<file path="src/rtl/store_rmw_seq.sv">
// store_rmw_seq
//   Sequential store engine for the multicycle MIPS datapath. Executes sw
//   directly and sh/sb as read-modify-write: the target word is read into
//   an internal MDR, the low halfword/byte of the store operand is spliced
//   in, and the merged word is written back. All outputs are registered and
//   reflect the current state (Moore).
//
// Ports
//   clk        : clock, all state on rising edge
//   reset      : synchronous, active-high
//   start      : store request, sampled only in IDLE
//   size       : 01 sw, 10 sh, 11 sb, 00 illegal
//   addr       : word address, passed through unmodified
//   wdata      : store operand (B register value)
//   mem_rdata  : memory read data, valid READ_LAT cycles after mem_rd
//   mem_addr   : memory address (0 outside READ/WAIT/WRITE)
//   mem_rd     : memory read strobe (READ)
//   mem_wr     : memory write strobe (WRITE)
//   mem_wdata  : memory write data (0 outside WRITE)
//   mdr_out    : last captured memory word
//   busy       : high in every state except IDLE
//   done       : one-cycle completion pulse
//   err        : one-cycle pulse with done for an illegal size
module store_rmw_seq #(
    parameter int unsigned READ_LAT = 1
) (
    input  logic        clk,
    input  logic        reset,
    input  logic        start,
    input  logic [1:0]  size,
    input  logic [31:0] addr,
    input  logic [31:0] wdata,
    input  logic [31:0] mem_rdata,
    output logic [31:0] mem_addr,
    output logic        mem_rd,
    output logic        mem_wr,
    output logic [31:0] mem_wdata,
    output logic [31:0] mdr_out,
    output logic        busy,
    output logic        done,
    output logic        err
);

    localparam int unsigned CW = 2;

    localparam logic [1:0] SZ_W = 2'b01;
    localparam logic [1:0] SZ_H = 2'b10;
    localparam logic [1:0] SZ_B = 2'b11;

    typedef enum logic [2:0] {
        S_IDLE,
        S_READ,
        S_WAIT,
        S_WRITE,
        S_DONE
    } state_t;

    state_t        state_q, state_d;
    logic [CW-1:0] cnt_q, cnt_d;
    logic [31:0]   addr_q, addr_d;
    logic [31:0]   wdata_q, wdata_d;
    logic [1:0]    size_q, size_d;
    logic          errf_q, errf_d;
    logic [31:0]   mdr_q, mdr_d;

    logic [31:0]   mem_addr_q, mem_addr_d;
    logic          mem_rd_q, mem_rd_d;
    logic          mem_wr_q, mem_wr_d;
    logic [31:0]   mem_wdata_q, mem_wdata_d;
    logic          busy_q, busy_d;
    logic          done_q, done_d;
    logic          err_q, err_d;

    // Next-state, latches and MDR capture.
    always_comb begin
        state_d = state_q;
        cnt_d   = cnt_q;
        addr_d  = addr_q;
        wdata_d = wdata_q;
        size_d  = size_q;
        errf_d  = errf_q;
        mdr_d   = mdr_q;

        unique case (state_q)
            S_IDLE: begin
                if (start) begin
                    addr_d  = addr;
                    wdata_d = wdata;
                    size_d  = size;
                    unique case (size)
                        SZ_W:       state_d = S_WRITE;
                        SZ_H, SZ_B: state_d = S_READ;
                        default: begin
                            state_d = S_DONE;
                            errf_d  = 1'b1;
                        end
                    endcase
                end
            end
            S_READ: begin
                state_d = S_WAIT;
                cnt_d   = CW'(READ_LAT - 1);
            end
            S_WAIT: begin
                if (cnt_q == '0) begin
                    mdr_d   = mem_rdata;
                    state_d = S_WRITE;
                end else begin
                    cnt_d = cnt_q - CW'(1);
                end
            end
            S_WRITE: state_d = S_DONE;
            S_DONE: begin
                state_d = S_IDLE;
                errf_d  = 1'b0;
            end
            default: state_d = S_IDLE;
        endcase
    end

    // Outputs are registered from the next state so that each output is
    // valid during the cycle its state is occupied. The merge uses mdr_d
    // because the MDR capture and entry into WRITE share the same edge.
    always_comb begin
        mem_addr_d  = '0;
        mem_rd_d    = 1'b0;
        mem_wr_d    = 1'b0;
        mem_wdata_d = '0;
        done_d      = 1'b0;
        err_d       = 1'b0;
        busy_d      = (state_d != S_IDLE);

        unique case (state_d)
            S_READ: begin
                mem_rd_d   = 1'b1;
                mem_addr_d = addr_d;
            end
            S_WAIT: mem_addr_d = addr_d;
            S_WRITE: begin
                mem_wr_d   = 1'b1;
                mem_addr_d = addr_d;
                unique case (size_d)
                    SZ_H:    mem_wdata_d = {mdr_d[31:16], wdata_d[15:0]};
                    SZ_B:    mem_wdata_d = {mdr_d[31:8], wdata_d[7:0]};
                    default: mem_wdata_d = wdata_d;
                endcase
            end
            S_DONE: begin
                done_d = 1'b1;
                err_d  = errf_d;
            end
            default: ;
        endcase
    end

    always_ff @(posedge clk) begin
        if (reset) begin
            state_q     <= S_IDLE;
            cnt_q       <= '0;
            addr_q      <= '0;
            wdata_q     <= '0;
            size_q      <= '0;
            errf_q      <= 1'b0;
            mdr_q       <= '0;
            mem_addr_q  <= '0;
            mem_rd_q    <= 1'b0;
            mem_wr_q    <= 1'b0;
            mem_wdata_q <= '0;
            busy_q      <= 1'b0;
            done_q      <= 1'b0;
            err_q       <= 1'b0;
        end else begin
            state_q     <= state_d;
            cnt_q       <= cnt_d;
            addr_q      <= addr_d;
            wdata_q     <= wdata_d;
            size_q      <= size_d;
            errf_q      <= errf_d;
            mdr_q       <= mdr_d;
            mem_addr_q  <= mem_addr_d;
            mem_rd_q    <= mem_rd_d;
            mem_wr_q    <= mem_wr_d;
            mem_wdata_q <= mem_wdata_d;
            busy_q      <= busy_d;
            done_q      <= done_d;
            err_q       <= err_d;
        end
    end

    assign mem_addr  = mem_addr_q;
    assign mem_rd    = mem_rd_q;
    assign mem_wr    = mem_wr_q;
    assign mem_wdata = mem_wdata_q;
    assign mdr_out   = mdr_q;
    assign busy      = busy_q;
    assign done      = done_q;
    assign err       = err_q;

endmodule

</file>
<file path="config.mk">
export PLATFORM = asap7
export DESIGN_NAME = store_rmw_seq
export DESIGN_NICKNAME = d
export VERILOG_FILES = /design/src/rtl/store_rmw_seq.sv
export SDC_FILE = /design/constraint.sdc
export NUM_CORES = 1
export LEC_CHECK = 0
export ABC_AREA = 1
export ABC_CLOCK_PERIOD_IN_PS = 545
export BUFFER_PORTS_ARGS = -buffer_cell BUFx4_ASAP7_75t_R
export CORE_MARGIN = 1.5
export CORE_UTILIZATION = 40
export CORNER = WC
export CTS_CLUSTER_DIAMETER = 25
export DETAILED_ROUTE_END_ITERATION = 10
export PLACE_DENSITY_LB_ADDON = 0.12
export SLEW_MARGIN = 20
export SYNTH_ARGS = -nofsm -noshare
export SYNTH_HDL_FRONTEND = slang
export SYNTH_SLANG_ARGS = --single-unit
</file>
<file path="constraint.sdc">
# times in ps, capacitances in fF
create_clock -name clk -period 545 [get_ports clk]
set_input_delay 54.5 -clock clk [delete_from_list [all_inputs] [get_ports clk]]
set_output_delay 54.5 -clock clk [all_outputs]
set_load 1 [all_outputs]
</file>
==> results of run 1 <==
==> power by group <==
| group | leakage, nW | total (mW) | internal [mW] | switching (mW) |
|---|---|---|---|---|
| registers | 460 | 0.359 | 0.349 | 0.0104 |
| clock network | 140 | 0.310 | 0.185 | 0.125 |
| logic | 1300 | 0.216 | 0.0990 | 0.116 |
==> synthesized netlist by cell type (all sizes together) <==
master / instances
DFFHQN: 172
NOR2: 133
INV: 124
OAI21: 70
NAND2: 60
AND2: 49
AO21: 41
BUF: 41
OA21: 33
AOI21: 28
AND3: 17
NAND3: 5
AOI211: 1
AOI22: 1
OR2: 1
==> worst min-delay path by stage <==
| stage | from | to | slack (ps) | depth (start not counted) |
|---|---|---|---|---|
| 2_1_floorplan | reset | state_q[1]$_SDFF_PP0_ | 56 | 1 |
| 3_3_place_gp | wdata_q[5]$_SDFF_PP0_ | wdata_q[5]$_SDFF_PP0_ | 99 | 2 |
| 3_5_place_dp | wdata_q[8]$_SDFF_PP0_ | mem_wdata[8]$_SDFF_PP0_ | 98 | 3 |
| 4_1_cts | wdata[12] | mem_wdata[12]$_SDFF_PP0_ | 0.09 | 5 |
| 5_1_grt | mem_rdata[30] | mdr_out[30]$_SDFF_PP0_ | 0.05 | 3 |
| 6_report | wdata[16] | wdata_q[16]$_SDFF_PP0_ | 5 | 4 |
==> worst reg2reg max path, stage by stage (launching register included) <==
cell      delay, ps
DFFHQNx1        121
NAND2x2          51
NOR2x2           33
BUFx5            82
NAND2x1          80
OAI21x1          31
NAND2x1          29
AOI21x1          22
==> area by class of cell <==
type,count,area (um2)
clock buffer,23,5.63
clock inverter,9,2.32
fill,1310,110
inverter,124,5.53
multi-input combinational,439,42.7
sequential,172,50.2
tap,116,3.38
timing repair buffer,311,28.9
==> per-stage QoR <==
step,instance area (um2),total power [mW]
final,139,0.886
after global routing,139,0.915
after CTS,137,0.891
after detailed placement,124,0.580
after global placement,124,0.579
after floorplan,101,0.517
==> layer usage <==
metal | share of wire | vias up | GRT usage
M1 | - | 2950 | -
M2 | 0.44 | 3499 | 0.166
M3 | 0.43 | 341 | 0.127
M4 | 0.084 | 107 | 0.0363
M5 | 0.054 | 0 | 0.0273
M6 | 0 | 0 | 0
M7 | 0 | - | 0
==> logic make-up (layout without fill, tap and decap cells) <==
| kind of cell | Yosys count | count (layout) | synth area share |
|---|---|---|---|
| buffers and inverters | 165 | 467 | 0.0848 |
| flip-flops | 172 | 172 | 0.495 |
| AO/OA/AOI/OAI | 174 | 174 | 0.184 |
| AND/OR/NAND/NOR | 265 | 265 | 0.236 |
==> registers in the layout (all words and copies together) (netlist names) <==
| register | flops |
|---|---|
| wdata_q | 32 |
| addr_q | 32 |
| mdr_out | 32 |
| state_q | 2 |
| mem_rd | 1 |
| mem_addr | 32 |
| mem_wdata | 32 |
| size_q | 2 |
| err | 1 |
| errf_q | 1 |
| cnt_q | 2 |
| busy | 1 |
| mem_wr | 1 |
| done | 1 |
==> results.toml, run 1 <==
[power_and_ir_drop]
p_per_area_nw_per_um2 = 6390
power.leakage_nw = 1900
peakVddDrop_uv = 2760

[critical_path]
ff2ff_setup_slack_ps = 86
start_kind = "flop"
cp-end-kind = "flop"
critPathMostFrequentCell = "NAND2x1"
crit_required_ps = 660
slowest_stage = "DFFHQNx1"
max_stage_delay_ps = 121
arrival_ps = 573
path_max_fanout = 50
crit_start = "done$_SDFF_PP0_"
critical_path_class = "flop to flop"
r2r-end = "mem_wdata[28]$_SDFF_PP0_"
worstRegToRegCells = 7
crit_chain = "NAND2x2, NOR2x2, BUFx5, NAND2x1, OAI21x1, NAND2x1, AOI21x1"
cpLargestDelayFamily = "simple AND/OR/NAND/NOR gates"
r2r_start = "done$_SDFF_PP0_"
critPathBufInv = 1
endpoint = "mem_wdata[28]$_SDFF_PP0_"
cp.depth = 7

[clocking]
postCtsHoldBufs = 69
cts_tree = "built"
cts_resized = 0
cts_max_level = 4
clkTransAtPathRegs_ps = 27
cts_setup_buffers = 0
cts_buffers = 17
cts-root-buf = "BUFx4"
clk_latency_ps = 125
clock_sinks = 172
cts_max_path_buffers = 2

[run]
drv_cap = 0

[global_routing]
grt-ovfl-total = 0
track_usage = 0.0721
grt_pass1_wl_mm = 3.39
grt_max_degree = 51
grt_pass1_vias = 6688

[cells_and_area]
final_util = 0.558
stdcell_count = 1194
syn_to_final_growth_pct = 36.7
nets = 1166
diodes = 0
layout_commonest_cell = "BUFx4"
drive_gt1_frac = 0.405
mostFrequentLayoutCells = "BUFx4, DFFHQNx1, NOR2x1"

[synth]
syn_inst = 776
synth.avg_cell_area_um2 = 0.131
ys_seq_area_frac = 0.495
ys_warn_count = 1
yosysTopAreaCell = "DFFHQNx1"
synth_area_leaders = "DFFHQNx1, NOR2x1, OAI21x1"
syn_area_um2 = 101
synth_seq_cells = 172
synth_top_area_share = 0.495
synthDistinctLibCells = 20
syn-num-nets = 877

[timing]
slew_headroom = 0.394
fin_skew_ps = 8.07
worst_slew_pin_slew_ps = 194
final-max-slew-violation-count = 0
setup_ws_ps = 86.4
finalSetupViolCount = 0
period_share = 0.841
rsz0062_at_grt = "false"
max_clock_freq_mhz = 2180
tns_ps = 0
timing.hold.ws_ps = 4.98
hold_viol = 0
period_needed_ps = 459

[die]
die-area_um2 = 358
coreArea_um2 = 249
rows = 58
dieHeight_um = 18.9
pin_count = 202
die_w_um = 18.9
initial_utilization = 0.408

[routing]
wl_m3_um = 901
avgRoutedWirePerCell_um = 1.77
antenna_left = 0
via_per_inst = 5.78
drt-m2-wl_um = 926
route.m4.wl_um = 177
drt_iter0_drc = 110
drc = 0
drt_first_pass_iters = 3
wirelength_mm = 2.12
vias = 6897

[place]
place_congestion = 0.527
dp_slack_ps = 95.1
portBuffers = 201
placed_cells = 1067
hpwl_mm = 1.52

[min_path]
worstHoldPathType = "input pin to flop"

[status]
run_status = "complete, no violations"
(Power assumes the default switching activity.)
==> run 2, diff against run 1 <==
- ABC_AREA: 1 -> 0
- ABC_CLOCK_PERIOD_IN_PS: 545 -> 377
- clock period: 545 -> 377 ps (I/O delays scaled with it)
==> results.toml, run 2 <==
[status]
run_status = "finished, violations left"
violations = "negative setup slack"

[synth]
ys_seq_area_frac = 0.478
synth_area_leaders = "DFFHQNx1, OA211x2, BUFx2"
synth_most_common_cell = "DFFHQNx1"
synth.avg_cell_area_um2 = 0.129
ys_warn_count = 1
netlist_top_cells_count = "DFFHQNx1, BUFx2, OA211x2"
syn-num-nets = 913
async_flop_share = 0
synthDistinctLibCells = 26
synth_flop_cell = "DFFHQNx1"
yosysTopAreaCell = "DFFHQNx1"
syn_area_um2 = 105
syn_inst = 812
synth_seq_cells = 172
synth_top_area_share = 0.478

[clocking]
clock_sinks = 172
cts_tree = "built"
cts_buffers = 17
clk_latency_ps = 127
clkTransAtPathRegs_ps = 27
cts-root-buf = "BUFx4"
cts_max_path_buffers = 2
cts_max_level = 4

[routing]
via_per_inst = 6.09
drc = 0
wirelength_mm = 2.25
antenna_left = 0
drt_first_pass_iters = 5
drt_iter0_drc = 127
avgRoutedWirePerCell_um = 1.90
vias = 7225

[global_routing]
grt_pass1_wl_mm = 3.45
grt-ovfl-total = 0
grt_pass1_vias = 7105
track_usage = 0.0721
grt_max_degree = 33
use_m2 = 0.150
grt_use_m3 = 0.143
use_m4 = 0.0327
grt_busiest_layer = "M2"

[critical_path]
ff2ff_setup_slack_ps = -20
crit_start = "done$_SDFF_PP0_"
max_stage_delay_ps = 107
r2r-end = "mem_wdata[21]$_SDFF_PP0_"
critPathMostFrequentCell = "NAND2x1"
critPathBufInv = 1
arrival_ps = 502
path_max_fanout = 7
worstRegToRegCells = 6
r2r_start = "done$_SDFF_PP0_"
cp-end-kind = "flop"
start_kind = "flop"
endpoint = "mem_wdata[21]$_SDFF_PP0_"
crit_chain = "NAND2x1, OR3x2, AO21x2, BUFx6f, NAND2x1, OA211x2"
crit_required_ps = 482
critical_path_class = "flop to flop"
cpLargestDelayFamily = "simple AND/OR/NAND/NOR gates"
cp.depth = 6
slowest_stage = "DFFHQNx1"

[cells_and_area]
nets = 1156
diodes = 0
syn_to_final_growth_pct = 33.9
mostFrequentLayoutCells = "BUFx4, DFFHQNx1, BUFx2"
layout_commonest_cell = "BUFx4"
final_util = 0.546
drive_gt1_frac = 0.601

[timing]
finalSetupViolCount = 85
worst_slew_pin_slew_ps = 100
hold_viol = 0
max_clock_freq_mhz = 2520
period_needed_ps = 397
fin_skew_ps = 11.3
period_share = 1.05
timing.hold.ws_ps = 5.96
final-max-slew-violation-count = 0
slew_headroom = 0.686
setup_ws_ps = -20.2
rsz0062_at_grt = "true"

[die]
die-area_um2 = 368
pin_count = 202
dieHeight_um = 19.2
rows = 59
initial_utilization = 0.408
die_w_um = 19.2
coreArea_um2 = 257

[place]
place_congestion = 0.533
portBuffers = 201
hpwl_mm = 1.62

[min_path]
worstHoldPathType = "input pin to flop"

[power_and_ir_drop]
p_per_area_nw_per_um2 = 8870
peakVddDrop_uv = 4040
power.leakage_nw = 2010

[run]
drv_cap = 0
## run 2: cell count changes after synthesis, moves of 15 or more
cell / previous run / this run
OA211x2: 0 / 114
NAND2x1: 56 / 93
BUFx2: 33 / 127
AND3x1: 17 / 2
NOR2x1: 130 / 27
AOI21x1: 28 / 3
OAI21x1: 70 / 1
## run 2: worst min-delay path by stage
stage                                   to  depth (start not counted)         startpoint
finish              wdata_q[14]$_SDFF_PP0_                          5          wdata[14]
global route        mdr_out[16]$_SDFF_PP0_                          4      mem_rdata[16]
CTS                  addr_q[26]$_SDFF_PP0_                          3           addr[26]
detailed placement          err$_SDFF_PP0_                          1  errf_q$_SDFF_PP0_
global placement            err$_SDFF_PP0_                          1  errf_q$_SDFF_PP0_
floorplan                  busy$_SDFF_PP0_                          2              reset
## run 2: layout make-up
type / instances / area, um2
Multi-Input combinational cell: 367 / 37.3
Inverter: 109 / 4.80
Timing Repair Buffer: 388 / 37.4
Clock inverter: 12 / 3.11
Clock buffer: 20 / 4.21
Tap cell: 118 / 3.44
Sequential cell: 172 / 50.2
Fill cell: 1295 / 117
## run 2: logic make-up after synthesis
logic type	after synthesis	synth area share
AND/OR/NAND/NOR	192	0.164
flip-flops	172	0.478
buffers and inverters	273	0.174
AO/OA/AOI/OAI	175	0.184
## run 2: worst register-to-register path, stage by stage, from the launching register on
cell	delay, ps
DFFHQNx1	107
NAND2x1	28
OR3x2	73
AO21x2	64
BUFx6f	45
NAND2x1	22
OA211x2	39
## run 2: per-stage QoR
step / setup slack, ps / area, um2 / instances / power (mW) / TNS, ps
2_1_floorplan: -41.5 / 106 / 812 / 0.766 / -1914
3_3_place_gp: -22.7 / 121 / 1022 / 0.822 / -1923
3_5_place_dp: -28.9 / 121 / 1022 / 0.824 / -2425
4_1_cts: -15.2 / 137 / 1161 / 1.23 / -795
5_1_grt: -33.1 / 140 / 1186 / 1.29 / -2671
6_report: -20.2 / 140 / 1186 / 1.25 / -1080
## run 2: metal layers
metal	share of wire	wire (um)
M2	0.38	856
M3	0.47	1070
M4	0.092	207
M5	0.053	119
M6	0	0
M7	0	0
## run 2: where the power goes
part / total, mW / switching (mW) / internal, mW
logic: 0.333 / 0.139 / 0.193
registers: 0.519 / 0.0164 / 0.502
clock network: 0.394 / 0.188 / 0.206
## run 2: what timing repair did
item	in CTS	in global routing
hold endpoints to repair	103	11
resized for setup	12	38
setup buffers	4	4
hold buffers	102	11
gates cloned	1	10
pin swaps	14	15
setup endpoints to repair	136	154
==> run 3, diff against run 2 <==
- CORE_UTILIZATION: 40 -> 25
==> results.toml, run 3 (synthesis gave the netlist of run 2 again) <==
[place]
placed_cells = 1055
portBuffers = 201
hpwl_mm = 1.86
place_congestion = 0.537
dp_slack_ps = -31.4

[clocking]
clock_sinks = 172
clk_latency_ps = 134
cts-root-buf = "BUFx4"
cts_max_level = 4
clkTransAtPathRegs_ps = 25
cts_max_path_buffers = 2
cts_tree = "built"
cts_buffers = 17

[routing]
via_per_inst = 5.73
wirelength_mm = 2.58
avgRoutedWirePerCell_um = 2.07
drt_iter0_drc = 87
drt_first_pass_iters = 4
vias = 7127
drc = 0
antenna_left = 0

[timing]
finalSetupViolCount = 79
rsz0062_at_grt = "true"
final-max-slew-violation-count = 0
fin_skew_ps = 7.64
hold_viol = 0
slew_headroom = 0.454
worst_slew_pin_slew_ps = 175
period_share = 1.03
period_needed_ps = 388
setup_ws_ps = -11.0
max_clock_freq_mhz = 2580

[die]
coreArea_um2 = 414
initial_utilization = 0.253
die_w_um = 23.5
pin_count = 202
rows = 75
dieHeight_um = 23.5
die-area_um2 = 551

[power_and_ir_drop]
peakVddDrop_uv = 2910
p_per_area_nw_per_um2 = 8800
power.leakage_nw = 2000

[critical_path]
crit_chain = "INVx2, AND5x2, AOI21x1, AOI21x1, BUFx10, OA211x2"
critical_path_class = "flop to flop"
slowest_stage = "DFFHQNx1"
path_max_fanout = 32
cp-end-kind = "flop"
cpLargestDelayFamily = "compound AO/OA/AOI/OAI gates"
critPathBufInv = 2
crit_required_ps = 488
r2r-end = "mem_addr[18]$_SDFF_PP0_"
crit_start = "state_q[1]$_SDFF_PP0_"
arrival_ps = 499
critPathMostFrequentCell = "AOI21x1"
max_stage_delay_ps = 97
worstRegToRegCells = 6
ff2ff_setup_slack_ps = -11
start_kind = "flop"
r2r_start = "state_q[1]$_SDFF_PP0_"

[status]
violations = "negative setup slack"
run_status = "finished, violations left"

[cells_and_area]
layout_commonest_cell = "BUFx4"
drive_gt1_frac = 0.602
nFillCells = 1997
mostFrequentLayoutCells = "BUFx4, BUFx2, DFFHQNx1"
nets = 1184
stdcell_count = 1244
diodes = 0
syn_to_final_growth_pct = 33.9

[global_routing]
grt_pass1_wl_mm = 3.87
grt-ovfl-total = 0
track_usage = 0.0575
grt_max_degree = 33
grt_pass1_vias = 6871

[min_path]
worstHoldPathType = "input pin to flop"
whs_path_depth = 5
hp-start = "size[0]"
holdPathEnd = "err$_SDFF_PP0_"

[run]
drv_cap = 0
-- run 3: changes by cell type in the layout (fill, tap and decap cells not counted), moves of 2 or more --
cell,before,now
BUFx2,142,186
NAND2x2,15,5
BUFx24,1,3
INVx3,0,3
BUFx12f,6,2
BUFx4,206,202
BUFx5,2,0
INVx6,3,0
BUFx6f,23,18
CKINVDCx5p33,3,0
NAND2x1,78,88
CKINVDCx8,4,0
-- run 3: worst reg2reg max path, stage by stage (launching register included) --
cell,delay [ps]
DFFHQNx1,97
INVx2,28
AND5x2,75
AOI21x1,34
AOI21x1,28
BUFx10,44
OA211x2,61
-- run 3: per-layer routing --
metal / track usage / vias to the layer above / routed length [um]
M1: - / 3024 / -
M2: 0.117 / 3700 / 1050
M3: 0.107 / 273 / 1160
M4: 0.0311 / 130 / 209
M5: 0.0296 / 0 / 153
M6: 0 / 0 / 0
M7: 0 / - / 0
-- run 3: final cells by class --
class                      count  area, um2  share of cell area
clock buffer                  25       5.22              0.0372
clock inverter                 5      0.700             0.00498
inverter                     109       4.81              0.0343
multi-input combinational    367       36.9               0.263
sequential                   172       50.2               0.357
tap                          150       4.37              0.0312
timing repair buffer         416       38.2               0.272
-- run 3: through the flow --
step | setup TNS (ps) | util | area [um2] | power, mW | hold slack, ps
after floorplan | -1914 | - | 106 | 0.766 | 60.9
after global placement | -1111 | 0.294 | 122 | 0.828 | 82.2
after detailed placement | -1274 | 0.294 | 122 | 0.827 | 82.3
after CTS | -431 | 0.337 | 140 | 1.25 | 0.0814
after global routing | -2006 | 0.339 | 140 | 1.28 | 0.376
final | -384 | 0.339 | 140 | 1.24 | 9.96
-- run 3: what timing repair did --
| action | 4_1_cts | 5_1_grt |
|---|---|---|
| endpoints found under the setup margin | 120 | 132 |
| resized for setup | 12 | 9 |
| cloned | 0 | 1 |
| hold buffers | 145 | 5 |
| endpoints found under the hold margin | 141 | 5 |
| pin swaps | 7 | 1 |
| setup buffers | 6 | 2 |
-- run 3: how the worst max path moves through the flow --
stage / to / slack, ps / cells after the start
final: mem_addr[18]$_SDFF_PP0_ / -11 / 6
after floorplan: mem_wdata[22]$_SDFF_PP0_ / -41 / 9
after global placement: mem_wdata[11]$_SDFF_PP0_ / -32 / 6
after global routing: mem_wdata[16]$_SDFF_PP0_ / -24 / 5
after CTS: mem_wdata[25]$_SDFF_PP0_ / -11 / 7
after detailed placement: mem_wdata[11]$_SDFF_PP0_ / -31 / 6
-- run 3: power breakdown --
| group | switching [mW] | leakage [nW] | internal [mW] |
|---|---|---|---|
| logic | 0.137 | 1430 | 0.183 |
| registers | 0.0149 | 460 | 0.502 |
| clock network | 0.162 | 116 | 0.234 |
| total | 0.314 | 2000 | 0.920 |
